==> src/rtl/truth_table_sweeper_if.sv <==
// Bus between the truth-table sweeper and the Boolean block / controller it serves.
// The slave side is the sweeper; the master side drives start and returns f.
interface truth_table_sweeper_if;
  logic       start;
  logic       f;
  logic       a;
  logic       b;
  logic       c;
  logic       busy;
  logic       done;
  logic [7:0] tt;
  logic       pass;
  logic [3:0] mismatch_cnt;

  modport slave (
    input  start, f,
    output a, b, c, busy, done, tt, pass, mismatch_cnt
  );

  modport master (
    output start, f,
    input  a, b, c, busy, done, tt, pass, mismatch_cnt
  );
endinterface

==> src/rtl/truth_table_sweeper.sv <==
// Sweeps {A,B,C} through 0..7, samples F after a settle window per vector and
// grades the captured truth table against a golden one.
//
// state  | meaning
// IDLE   | waiting for start; results from the last sweep held
// SETTLE | current vector driven, counting settle cycles
// SAMPLE | capture F into tt[idx], advance to the next vector
// DONE   | one-cycle completion pulse; pass/mismatch_cnt valid
module truth_table_sweeper #(
  parameter int unsigned SETTLE_CYCLES = 2,
  parameter logic [7:0]  EXPECTED      = 8'hD5
) (
  input  logic                 clk,
  input  logic                 rst_n,
  truth_table_sweeper_if.slave bus
);

  typedef enum logic [1:0] {IDLE, SETTLE, SAMPLE, DONE} state_t;

  localparam logic [3:0] SETTLE_LIM = 4'(SETTLE_CYCLES);

  state_t     state;
  logic [2:0] idx;
  logic [3:0] cnt;
  logic       busy_q;
  logic       done_q;
  logic       pass_q;
  logic [7:0] tt_q;
  logic [3:0] mm_q;

  logic [7:0] tt_final;
  logic [3:0] mm_final;

  // Grading uses the table as it will look once the last sample lands.
  always_comb begin
    tt_final    = tt_q;
    tt_final[7] = bus.f;
    mm_final    = '0;
    for (int i = 0; i < 8; i++) begin
      mm_final = mm_final + {3'b000, tt_final[i] ^ EXPECTED[i]};
    end
  end

  always_ff @(posedge clk or negedge rst_n) begin
    if (!rst_n) begin
      state  <= IDLE;
      idx    <= '0;
      cnt    <= '0;
      busy_q <= 1'b0;
      done_q <= 1'b0;
      pass_q <= 1'b0;
      tt_q   <= '0;
      mm_q   <= '0;
    end else begin
      case (state)
        IDLE: begin
          done_q <= 1'b0;
          if (bus.start) begin
            state  <= SETTLE;
            idx    <= '0;
            cnt    <= '0;
            tt_q   <= '0;
            pass_q <= 1'b0;
            mm_q   <= '0;
            busy_q <= 1'b1;
          end
        end
        SETTLE: begin
          if (cnt < SETTLE_LIM) begin
            cnt <= cnt + 4'd1;
          end else begin
            state <= SAMPLE;
          end
        end
        SAMPLE: begin
          tt_q[idx] <= bus.f;
          if (idx != 3'd7) begin
            idx   <= idx + 3'd1;
            cnt   <= '0;
            state <= SETTLE;
          end else begin
            state  <= DONE;
            busy_q <= 1'b0;
            done_q <= 1'b1;
            pass_q <= (tt_final == EXPECTED);
            mm_q   <= mm_final;
          end
        end
        DONE: begin
          state  <= IDLE;
          done_q <= 1'b0;
        end
        default: begin
          state  <= IDLE;
          busy_q <= 1'b0;
          done_q <= 1'b0;
        end
      endcase
    end
  end

  assign bus.a            = idx[2];
  assign bus.b            = idx[1];
  assign bus.c            = idx[0];
  assign bus.busy         = busy_q;
  assign bus.done         = done_q;
  assign bus.tt           = tt_q;
  assign bus.pass         = pass_q;
  assign bus.mismatch_cnt = mm_q;

endmodule

==> src/flat_wrapper.sv <==
// flat-port wrapper written by rule: the top's interface ports become plain ports
module truth_table_sweeper_flat 
#(
  parameter int unsigned SETTLE_CYCLES = 2,
  parameter logic [7:0]  EXPECTED      = 8'hD5
)
  (clk, rst_n, bus_start, bus_f, bus_a, bus_b, bus_c, bus_busy, bus_done, bus_tt, bus_pass, bus_mismatch_cnt);
  truth_table_sweeper_if bus_i ();
  input  logic clk;
  input  logic rst_n;
  input wire logic [$bits(bus_i.start)-1:0] bus_start;
  input wire logic [$bits(bus_i.f)-1:0] bus_f;
  output wire logic [$bits(bus_i.a)-1:0] bus_a;
  output wire logic [$bits(bus_i.b)-1:0] bus_b;
  output wire logic [$bits(bus_i.c)-1:0] bus_c;
  output wire logic [$bits(bus_i.busy)-1:0] bus_busy;
  output wire logic [$bits(bus_i.done)-1:0] bus_done;
  output wire logic [$bits(bus_i.tt)-1:0] bus_tt;
  output wire logic [$bits(bus_i.pass)-1:0] bus_pass;
  output wire logic [$bits(bus_i.mismatch_cnt)-1:0] bus_mismatch_cnt;
  assign bus_i.start = bus_start;
  assign bus_i.f = bus_f;
  assign bus_a = bus_i.a;
  assign bus_b = bus_i.b;
  assign bus_c = bus_i.c;
  assign bus_busy = bus_i.busy;
  assign bus_done = bus_i.done;
  assign bus_tt = bus_i.tt;
  assign bus_pass = bus_i.pass;
  assign bus_mismatch_cnt = bus_i.mismatch_cnt;
  truth_table_sweeper #(.SETTLE_CYCLES(SETTLE_CYCLES), .EXPECTED(EXPECTED)) u_core (.clk(clk), .rst_n(rst_n), .bus(bus_i));
endmodule
==> config.mk <==
export PLATFORM = asap7
export DESIGN_NAME = truth_table_sweeper_flat
export DESIGN_NICKNAME = d
export VERILOG_FILES = /design/src/rtl/truth_table_sweeper_if.sv /design/src/rtl/truth_table_sweeper.sv /design/src/flat_wrapper.sv
export SDC_FILE = /design/constraint.sdc
export NUM_CORES = 1
export LEC_CHECK = 0
export BUFFER_PORTS_ARGS = -buffer_cell BUFx2_ASAP7_75t_R
export CAP_MARGIN = 20
export CORE_AREA = 1 1 10.1 5.8
export CORNER = BC
export CTS_CLUSTER_DIAMETER = 50
export DETAILED_ROUTE_END_ITERATION = 10
export DIE_AREA = 0 0 11.1 6.8
export PLACE_DENSITY_LB_ADDON = 0.05
export SYNTH_ARGS = -nofsm -noshare
export SYNTH_HDL_FRONTEND = slang
export SYNTH_SLANG_ARGS = --single-unit
export TNS_END_PERCENT = 30
==> constraint.sdc <==
# times in ps, capacitances in fF
create_clock -name clk -period 350 [get_ports clk]
set_clock_uncertainty 10 [all_clocks]
set_input_delay 70 -clock clk [delete_from_list [all_inputs] [get_ports clk]]
set_output_delay 70 -clock clk [all_outputs]
set_load 3 [all_outputs]
==> results of run 1 <==
## power groups by stage
stage / clock network (uW) / registers (uW) / logic, uW
after global routing: 49.4 / 151 / 258
after CTS: 47.2 / 148 / 248
final: 46.4 / 149 / 247
after global placement: 0 / 151 / 245
after floorplan: 0 / 130 / 243
after detailed placement: 0 / 151 / 247
## worst register-to-register path: stages, from the launching register on
cell and delay (ps):
DFFASRHQNx1 56, XOR2x2 28, FAx1 39, INVx1 14, FAx1 41, INVx1 13
FAx1 26, AND5x1 35, NOR2x1 12, AO32x1 27
## flip-flops by register name (all words and copies together) (netlist names)
signal and count:
u_core.bus.done 1, u_core.bus.busy 1, u_core.cnt 4, u_core.bus.pass 1
u_core.idx 3, u_core.bus.tt 8, u_core.bus.mismatch_cnt 4, u_core.state 2
## through the flow
step	cell area [sq um]	setup slack [ps]	std cells	hold WS [ps]	util [%]
2_1_floorplan	21.14	70.78	161	28.25	-
3_3_place_gp	22.83	39.47	209	30.61	54.83
3_5_place_dp	22.83	30.79	209	30.95	54.83
4_1_cts	23.12	49.98	213	28.96	55.53
5_1_grt	23.12	38.90	213	26.12	55.53
6_report	23.12	50.40	213	24.77	55.53
## cell families (layout without fill, tap and decap cells)
group	count (synthesis)	in the layout
other	1	24
flip-flops	24	24
XOR/XNOR	5	5
AO/OA/AOI/OAI	31	31
buffers and inverters	34	52
AND/OR/NAND/NOR	40	40
adder cells (fa/ha/maj)	3	3
## worst paths after layout
kind	endpoint	slack, ps
max	u_core.bus.mismatch_cnt[2]	50
min	u_core.bus.tt[4]	25
max reg2reg	u_core.bus.mismatch_cnt[2]	50
min reg2reg	u_core.cnt[3]	31
max in group asynchronous	u_core.bus.mismatch_cnt[2]	279
min in group clk	u_core.cnt[3]	31
## cells in the mapped netlist (2+ instances only)
cell type	count
OA211x2	2
XNOR2x2	3
INVx2	3
DFFASRHQNx1	24
BUFx6f	2
OR2x2	2
INVx1	21
FAx1	3
AO32x1	5
OR4x1	3
AO21x1	5
OR4x2	3
BUFx3	2
OR3x1	4
NAND2x1	2
XOR2x2	2
OAI21x1	5
NOR2x1	7
OA21x2	9
AND3x1	5
OR3x4	2
AND2x2	6
AND4x1	2
## routing by layer
metal  up-vias  routed length [um]  GRT usage [%]
M2         738                 173          17.04
M7           -                   0              0
M5           0                  12          1.775
M3          84                 143          10.03
M6           0                   0              0
M4          13                  38          2.660
M1         510                   -              -
## layout make-up
type	count	area (sq um)	share of cell area (%)
clock buffers	3	0.2187	0.9458
clock inverters	1	0.07290	0.3153
inverters	27	1.356	5.864
multi-input cells	79	8.806	38.08
flip-flops and latches	24	9.098	39.34
well taps	34	0.9914	4.288
tie cells	24	1.050	4.540
repair buffers	21	1.531	6.620
==> flow_summary_export.csv, run 1 <==
group,metric,value,unit
timing,setup_tns,0,ps
die,dieArea,75.48,sq um
clock_network,cts_root_buf,"BUFx2",
routing,drc,0,
die,die_h,6.800,um
routing,num_vias,1345,
global_routing,grt_pass1_wl,600,um
routing,drt_iter0_drc,38,
layout,syn2layout_area_growth,14.84,%
logic_synthesis,synthXorXnorAreaFrac,3.983,%
logic_synthesis,synthFlopType,"DFFASRHQNx1",
timing,tightest_slew,86.74,ps
timing,finalCriticalPeriod,299.6,ps
setup_path,cp-startpoint,"u_core.bus.tt[1]",
setup_path,crit_type,"register to register",
layout,diodes,0,
clock_network,hold_buffers,0,
setup_path,worstPathMaxFanout,4,
setup_path,reg2reg_depth,9,
flow_run,maxCapViolations,0,
power_and_ir_drop,clock_power_share,10.5,%
routing,firstDrtPassIters,2,
setup_path,r2r_start,"u_core.bus.tt[1]",
logic_synthesis,synthesis.area,20.14,sq um
clock_network,clock_latency,38,ps
die,core_area,41.64,sq um
setup_path,crit_path_end_kind,"register",
routing,ant_nets,0,
clock_network,htreeDepth,1,
logic_synthesis,yosys.area.top_type,"DFFASRHQNx1",
clock_network,cts_setup_buffers,0,
logic_synthesis,syn_avg_cell_area,0.1459,sq um
power_and_ir_drop,powerDensity,19100,nW/um^2
clock_network,cts_buffers,3,
power_and_ir_drop,power_frac_seq,33.6,%
worst_hold_path,hold_path.class,"input pin to async pin",
logic_synthesis,synth_comb_area_leader,"simple AND/OR/NAND/NOR gates",
clock_network,clock_sinks,24,
die,ios,22,
layout,final_cell_mix,"24 x BUFx2, 24 x DFFASRHQNx1, 24 x TIEHIx1",
logic_synthesis,synth-simple-area-share,19.48,%
clock_network,clk_pin_slew,30,ps
clock_network,cts_tree,"built",
global_routing,grt_pass1_vias,1228,
logic_synthesis,ys_ff_latch,24,
power_and_ir_drop,ir_drop,4.091,mV
layout,nets,187,
setup_path,worst_setup_path_start_kind,"register",
logic_synthesis,ys.warnings.count,1,
die,start_util,48.35,%
logic_synthesis,synth-compound-area-share,17.23,%
setup_path,worstPathCellList,"XOR2x2, FAx1, INVx1, FAx1, INVx1, FAx1, AND5x1, NOR2x1, AO32x1",
logic_synthesis,synth_top_area_share,45.18,%
power_and_ir_drop,switching_power,197.5,uW
timing,setup_viol,0,
global_routing,grt_overflow,0,
global_routing,grt_max_degree,25,
setup_path,crit_required,375,ps
routing,avgRoutedWirePerCell,1.728,um
routing,wl,368,um
logic_synthesis,ys_top_cells_by_area,"DFFASRHQNx1 45%, INVx1 4.6%, OA21x2 4.6%, FAx1 3.0%, NOR2x1 3.0%",
layout,drive_above_1_share,35.20,%
power_and_ir_drop,combPwrFrac,55.9,%
placement,dp_hpwl,287.3,um
logic_synthesis,synth_cells,138,
die,fp-row-count,17,
setup_path,crit_top_cell,"FAx1",
logic_synthesis,synth_fa_ha_area_share,3.041,%
routing,vias_per_cell,6.315,
setup_path,path_delay_family,"adder cells",
power_and_ir_drop,total_power,441.7,uW
power_and_ir_drop,switching_share,44.72,%
layout,fill_cells,238,
setup_path,slowest_stage,"DFFASRHQNx1",
setup_path,crit_arrival,325,ps
setup_path,cp_num_buf_inv,2,
setup_path,slowest_delay,56,ps
die,dieWidth,11.10,um
placement,io_buffers,21,
timing,slew_headroom,72.89,%
logic_synthesis,synth-async-reset-ratio,100.0,%
timing,slew_violations,0,
outcome,outcome,"finished, final reports clean",
clock_network,ctsResizeCount,0,
power_and_ir_drop,internal-power,244.2,uW
clock_network,clockBufferDepth,2,
timing,rsz0062_at_grt,"no",
global_routing,grt_usage,6.400,%
power_and_ir_drop,p_leak,0.01145,uW
placement,routabilityCongestion,0.5243,
logic_synthesis,yosysSeqAreaShare,45.18,%
timing,finalHoldViolCount,0,
timing,fin_crit_sh,85.60,%
setup_path,crit_cells,9,
logic_synthesis,yosysUniqueCellTypes,39,
timing,max_freq,3.338,GHz
Power figures use the tool's default switching activity.
==> run 2, diff against run 1 <==
--- a/config.mk
+++ b/config.mk
@@ -12,6 +12,7 @@
 export CTS_CLUSTER_DIAMETER = 50
 export DETAILED_ROUTE_END_ITERATION = 10
 export DIE_AREA = 0 0 11.1 6.8
+export HOLD_SLACK_MARGIN = 3.0
 export PLACE_DENSITY_LB_ADDON = 0.05
 export SYNTH_ARGS = -nofsm -noshare
 export SYNTH_HDL_FRONTEND = slang
==> constraint.sdc (replaced) <==
# times in ps, capacitances in fF
create_clock -name clk -period 330 [get_ports clk]
set_clock_uncertainty 10 [all_clocks]
set_input_delay 66 -clock clk [delete_from_list [all_inputs] [get_ports clk]]
set_output_delay 66 -clock clk [all_outputs]
set_load 3 [all_outputs]
==> run 2 against run 1 <==
Net effect: total power grew 6.1%; die area unchanged; critical endpoint unchanged; highest routed layer unchanged; non-clock buffer count is the same; register-to-register slack worse by 21 ps; wire length is the same.
==> flow_summary_export.csv, run 2 (synthesis gave the netlist of run 1 again) <==
group,metric,value,unit
outcome,outcome,"finished, final reports clean",
power_and_ir_drop,p_leak,0.01145,uW
setup_path,worst_setup_path_start_kind,"register",
timing,max_freq,3.329,GHz
global_routing,grt_overflow,0,
setup_path,crit_cells,9,
die,ios,22,
placement,routabilityCongestion,0.5286,
clock_network,hold_buffers,0,
timing,setup_viol,0,
clock_network,clockBufferDepth,2,
die,fp-row-count,17,
clock_network,clk_pin_slew,31,ps
routing,vias_per_cell,6.455,
setup_path,reg2reg_depth,9,
setup_path,slowest_stage,"DFFASRHQNx1",
global_routing,grt_max_degree,25,
placement,io_buffers,21,
routing,num_vias,1375,
timing,finalCriticalPeriod,300.4,ps
clock_network,cts_setup_buffers,0,
die,core_area,41.64,sq um
die,dieArea,75.48,sq um
die,start_util,48.35,%
setup_path,worstPathCellList,"XOR2x2, FAx1, INVx1, FAx1, INVx1, FAx1, AND5x1, NOR2x1, AO32x1",
routing,drc,0,
power_and_ir_drop,ir_drop,5.492,mV
clock_network,cts_root_buf,"BUFx2",
routing,drt_iter0_drc,37,
setup_path,crit_path_end_kind,"register",
placement,dp_hpwl,285.8,um
setup_path,crit_required,355,ps
global_routing,grt_usage,6.349,%
clock_network,cts_buffers,3,
layout,regArea,9.098,sq um
routing,wl,368,um
timing,slew_headroom,74.98,%
timing,slew_violations,0,
layout,drive_above_1_share,35.20,%
timing,finalHoldViolCount,0,
setup_path,slowest_delay,57,ps
timing,fin_crit_sh,91.04,%
timing,hold_ws,22.84,ps
timing,tightest_slew,80.07,ps
routing,ant_nets,0,
setup_path,cp_num_buf_inv,2,
timing,rsz0062_at_grt,"no",
worst_hold_path,hold_path.class,"input pin to async pin",
setup_path,crit_arrival,325,ps
global_routing,grt_pass1_vias,1208,
clock_network,htreeDepth,1,
clock_network,cts_tree,"built",
layout,syn2layout_area_growth,14.84,%
clock_network,clock_latency,37,ps
setup_path,crit_top_cell,"FAx1",
die,die_h,6.800,um
routing,firstDrtPassIters,3,
layout,nets,187,
timing,setup_tns,0,ps
setup_path,path_delay_family,"adder cells",
flow_run,maxCapViolations,0,
layout,largest_register_ff_count,8,
power_and_ir_drop,powerDensity,20270,nW/um^2
global_routing,grt_pass1_wl,586,um
setup_path,crit_type,"register to register",
clock_network,clock_sinks,24,
die,dieWidth,11.10,um
layout,diodes,0,
layout,fill_cells,243,
clock_network,ctsResizeCount,0,
layout,final_cell_mix,"24 x BUFx2, 24 x DFFASRHQNx1, 24 x TIEHIx1",
routing,avgRoutedWirePerCell,1.728,um
layout,multi_input_area,8.806,sq um
setup_path,worstPathMaxFanout,4,
run 2: worst paths after layout:
path	from	slack, ps	to
max	u_core.bus.tt[1]	30	u_core.bus.mismatch_cnt[2]
min	rst_n	23	u_core.bus.tt[0]
max reg2reg	u_core.bus.tt[1]	30	u_core.bus.mismatch_cnt[2]
min reg2reg	u_core.cnt[2]	31	u_core.cnt[2]
max in group asynchronous	rst_n	266	u_core.bus.mismatch_cnt[1]
min in group clk	u_core.cnt[2]	31	u_core.cnt[2]
run 2: final cells by class:
cell class	instances	share of cell area [%]
clock buffer	3	0.9458
multi-input combinational	79	38.08
timing repair buffer	21	6.620
tap	34	4.288
sequential	24	39.34
clock inverter	1	0.3153
tie	24	4.540
inverter	27	5.864
run 2: worst reg2reg max path, delay by kind of cell (launching register included):
kind            cells  stage delay, ps
buf+inv             2              27
simple gates        2              46
xor+xnor            1              28
compound gates      1              26
flops               1              57
fa+ha+maj           3             105
run 2: where the power goes:
group | internal (uW) | switching, uW | total (uW)
clock network | 14.3 | 34.7 | 49.0
registers | 117 | 40.7 | 157
logic | 128 | 134 | 262
total | 259 | 210 | 469
run 2: stage by stage:
step | instances | instance area (sq um) | util (%) | worst slack [ps] | total power (uW)
finish | 213 | 23.12 | 55.53 | 29.58 | 468.7
CTS | 213 | 23.12 | 55.53 | 30.63 | 470.0
global route | 213 | 23.12 | 55.53 | 20.93 | 485.8
floorplan | 161 | 21.14 | - | 50.78 | 395.8
global placement | 209 | 22.83 | 54.83 | 23.53 | 420.3
detailed placement | 209 | 22.83 | 54.83 | 15.32 | 421.8
run 2: routing by layer:
metal	vias up	global-route usage (%)	routed length, um
M3	93	10.21	151
M7	-	0	0
M4	15	2.394	38
M6	0	0	0
M5	0	2.020	12
M1	510	-	-
M2	757	16.62	165
==> run 3, diff against run 2 <==
--- a/config.mk
+++ b/config.mk
@@ -13,7 +13,7 @@
 export DETAILED_ROUTE_END_ITERATION = 10
 export DIE_AREA = 0 0 11.1 6.8
 export HOLD_SLACK_MARGIN = 3.0
-export PLACE_DENSITY_LB_ADDON = 0.05
+export PLACE_DENSITY = 0.71
 export SYNTH_ARGS = -nofsm -noshare
 export SYNTH_HDL_FRONTEND = slang
 export SYNTH_SLANG_ARGS = --single-unit
==> constraint.sdc (replaced) <==
# times in ps, capacitances in fF
create_clock -name clk -period 330 [get_ports clk]
set_clock_uncertainty 10 [all_clocks]
set_input_delay 0 -clock clk [delete_from_list [all_inputs] [get_ports clk]]
set_output_delay 0 -clock clk [all_outputs]
set_load 3 [all_outputs]
==> run 3 against run 2 <==
Net effect: total power grew 0.63%; cell count grew 4.2%; wire length grew 9.2%; count of clock-buffer cells in the layout is the same; register-to-register slack is essentially flat; global-route usage grew 0.64 points; largest cell class unchanged; largest power group unchanged.
==> flow_summary_export.csv, run 3 (synthesis gave the netlist of run 1 again) <==
group,metric,value,unit
die,ios,22,
die,core_area,41.64,sq um
routing,wl,402,um
die,fp-row-count,17,
placement,placed_cell_area,22.83,sq um
layout,regArea,9.098,sq um
timing,slew_headroom,75.46,%
clock_network,cts_setup_buffers,0,
layout,multi_input_area,8.806,sq um
timing,finalHoldViolCount,0,
clock_network,clockBufferDepth,2,
routing,firstDrtPassIters,3,
clock_network,cts_buffers,3,
clock_network,ctsResizeCount,0,
routing,num_vias,1436,
timing,slew_violations,0,
global_routing,grt_pass1_wl,649,um
setup_path,worst_setup_path_start_kind,"register",
timing,max_freq,3.341,GHz
global_routing,grt_overflow,0,
timing,tightest_slew,78.53,ps
setup_path,crit_type,"register to register",
worst_hold_path,hold_path.class,"input pin to async pin",
setup_path,crit_arrival,324,ps
setup_path,worstPathCellList,"XOR2x2, FAx1, INVx1, FAx1, INVx1, FAx1, AND5x1, NOR2x1, AO32x1",
placement,io_buffers,21,
setup_path,slowest_delay,57,ps
global_routing,grt_usage,6.991,%
global_routing,grt_max_degree,25,
layout,final_cell_mix,"33 x BUFx2, 24 x DFFASRHQNx1, 24 x TIEHIx1",
layout,nets,196,
clock_network,clock_latency,37,ps
layout,largest_register_ff_count,8,
clock_network,hold_buffers,9,
outcome,outcome,"finished, final reports clean",
setup_path,crit_required,355,ps
routing,drc,0,
timing,fin_crit_sh,90.70,%
clock_network,cts_tree,"built",
global_routing,grt_pass1_vias,1296,
power_and_ir_drop,ir_drop,4.467,mV
die,dieArea,75.48,sq um
layout,finalInstanceArea,23.78,sq um
layout,syn2layout_area_growth,18.10,%
setup_path,path_delay_family,"adder cells",
setup_path,cp_num_buf_inv,2,
timing,setup_viol,0,
die,die_h,6.800,um
clock_network,clock_sinks,24,
die,start_util,48.35,%
power_and_ir_drop,powerDensity,19830,nW/um^2
timing,finalCriticalPeriod,299.3,ps
placement,routabilityCongestion,0.5471,
setup_path,crit_path_end_kind,"register",
routing,ant_nets,0,
setup_path,slowest_stage,"DFFASRHQNx1",
layout,drive_above_1_share,38.30,%
placement,dp_hpwl,304.7,um
setup_path,worstPathMaxFanout,4,
routing,drt_iter0_drc,43,
power_and_ir_drop,p_leak,0.01184,uW
flow_run,maxCapViolations,0,
timing,setup_tns,0,ps
clock_network,htreeDepth,1,
clock_network,clk_pin_slew,31,ps
die,dieWidth,11.10,um
layout,fill_cells,248,
layout,layout_commonest_cell,"BUFx2",
timing,rsz0062_at_grt,"no",
clock_network,cts_root_buf,"BUFx2",
routing,avgRoutedWirePerCell,1.811,um
layout,diodes,0,
setup_path,crit_top_cell,"FAx1",
routing,vias_per_cell,6.468,
run 3: cell types whose count changed in the layout (fill, tap and decap cells not counted):
cell	delta
BUFx2	+9
run 3: cell type report:
class | count | share of cell area [%]
Clock buffer | 3 | 0.9197
Tap cell | 34 | 4.169
Multi-Input combinational cell | 79 | 37.03
Clock inverter | 1 | 0.3066
Tie cell | 24 | 4.414
Inverter | 27 | 5.702
Timing Repair Buffer | 30 | 9.197
Sequential cell | 24 | 38.26
run 3: power breakdown:
group | internal (uW) | total, uW | switching [uW]
logic | 130 | 265 | 135
registers | 117 | 158 | 41.2
clock network | 14.3 | 49.0 | 34.8
run 3: path summary, 6_finish.rpt:
kind / from / to / cells past startpoint / slack [ps]
max: u_core.bus.tt[0] / u_core.bus.mismatch_cnt[2] / 9 / 31
min: rst_n / u_core.bus.tt[7] / 5 / 4
max in group asynchronous: rst_n / u_core.bus.tt[1] / 5 / 284
min reg2reg: u_core.cnt[3] / u_core.cnt[3] / 1 / 31
max reg2reg: u_core.bus.tt[0] / u_core.bus.mismatch_cnt[2] / 9 / 31
min in group clk: bus_start / u_core.state[0] / 5 / 9
run 3: layer usage:
metal | share of wire [%] | GRT usage, % | vias up | routed length (um)
M7 | 0 | 0 | - | 0
M5 | 2.7 | 1.958 | 0 | 11
M4 | 10 | 2.713 | 16 | 42
M3 | 47 | 13.01 | 98 | 187
M1 | - | - | 528 | -
M2 | 40 | 16.54 | 794 | 161
M6 | 0 | 0 | 0 | 0
run 3: per-stage QoR:
| stage | instances | total power (uW) | utilization [%] | setup slack [ps] | hold slack [ps] |
|---|---|---|---|---|---|
| 6_report | 222 | 471.6 | 57.11 | 30.70 | 3.631 |
| 3_3_place_gp | 209 | 417.0 | 54.83 | 43.98 | 3.511 |
| 3_5_place_dp | 209 | 421.4 | 54.83 | 36.14 | 4.204 |
| 2_1_floorplan | 161 | 395.8 | - | 50.78 | -26.90 |
| 4_1_cts | 222 | 472.1 | 57.11 | 32.35 | 5.098 |
| 5_1_grt | 222 | 488.4 | 57.11 | 21.92 | 5.066 |
run 3: tightest hold or removal path, stage by stage:
cell and delay, ps:
BUFx2 10, BUFx2 11, BUFx2 11, BUFx2 11, BUFx2 37
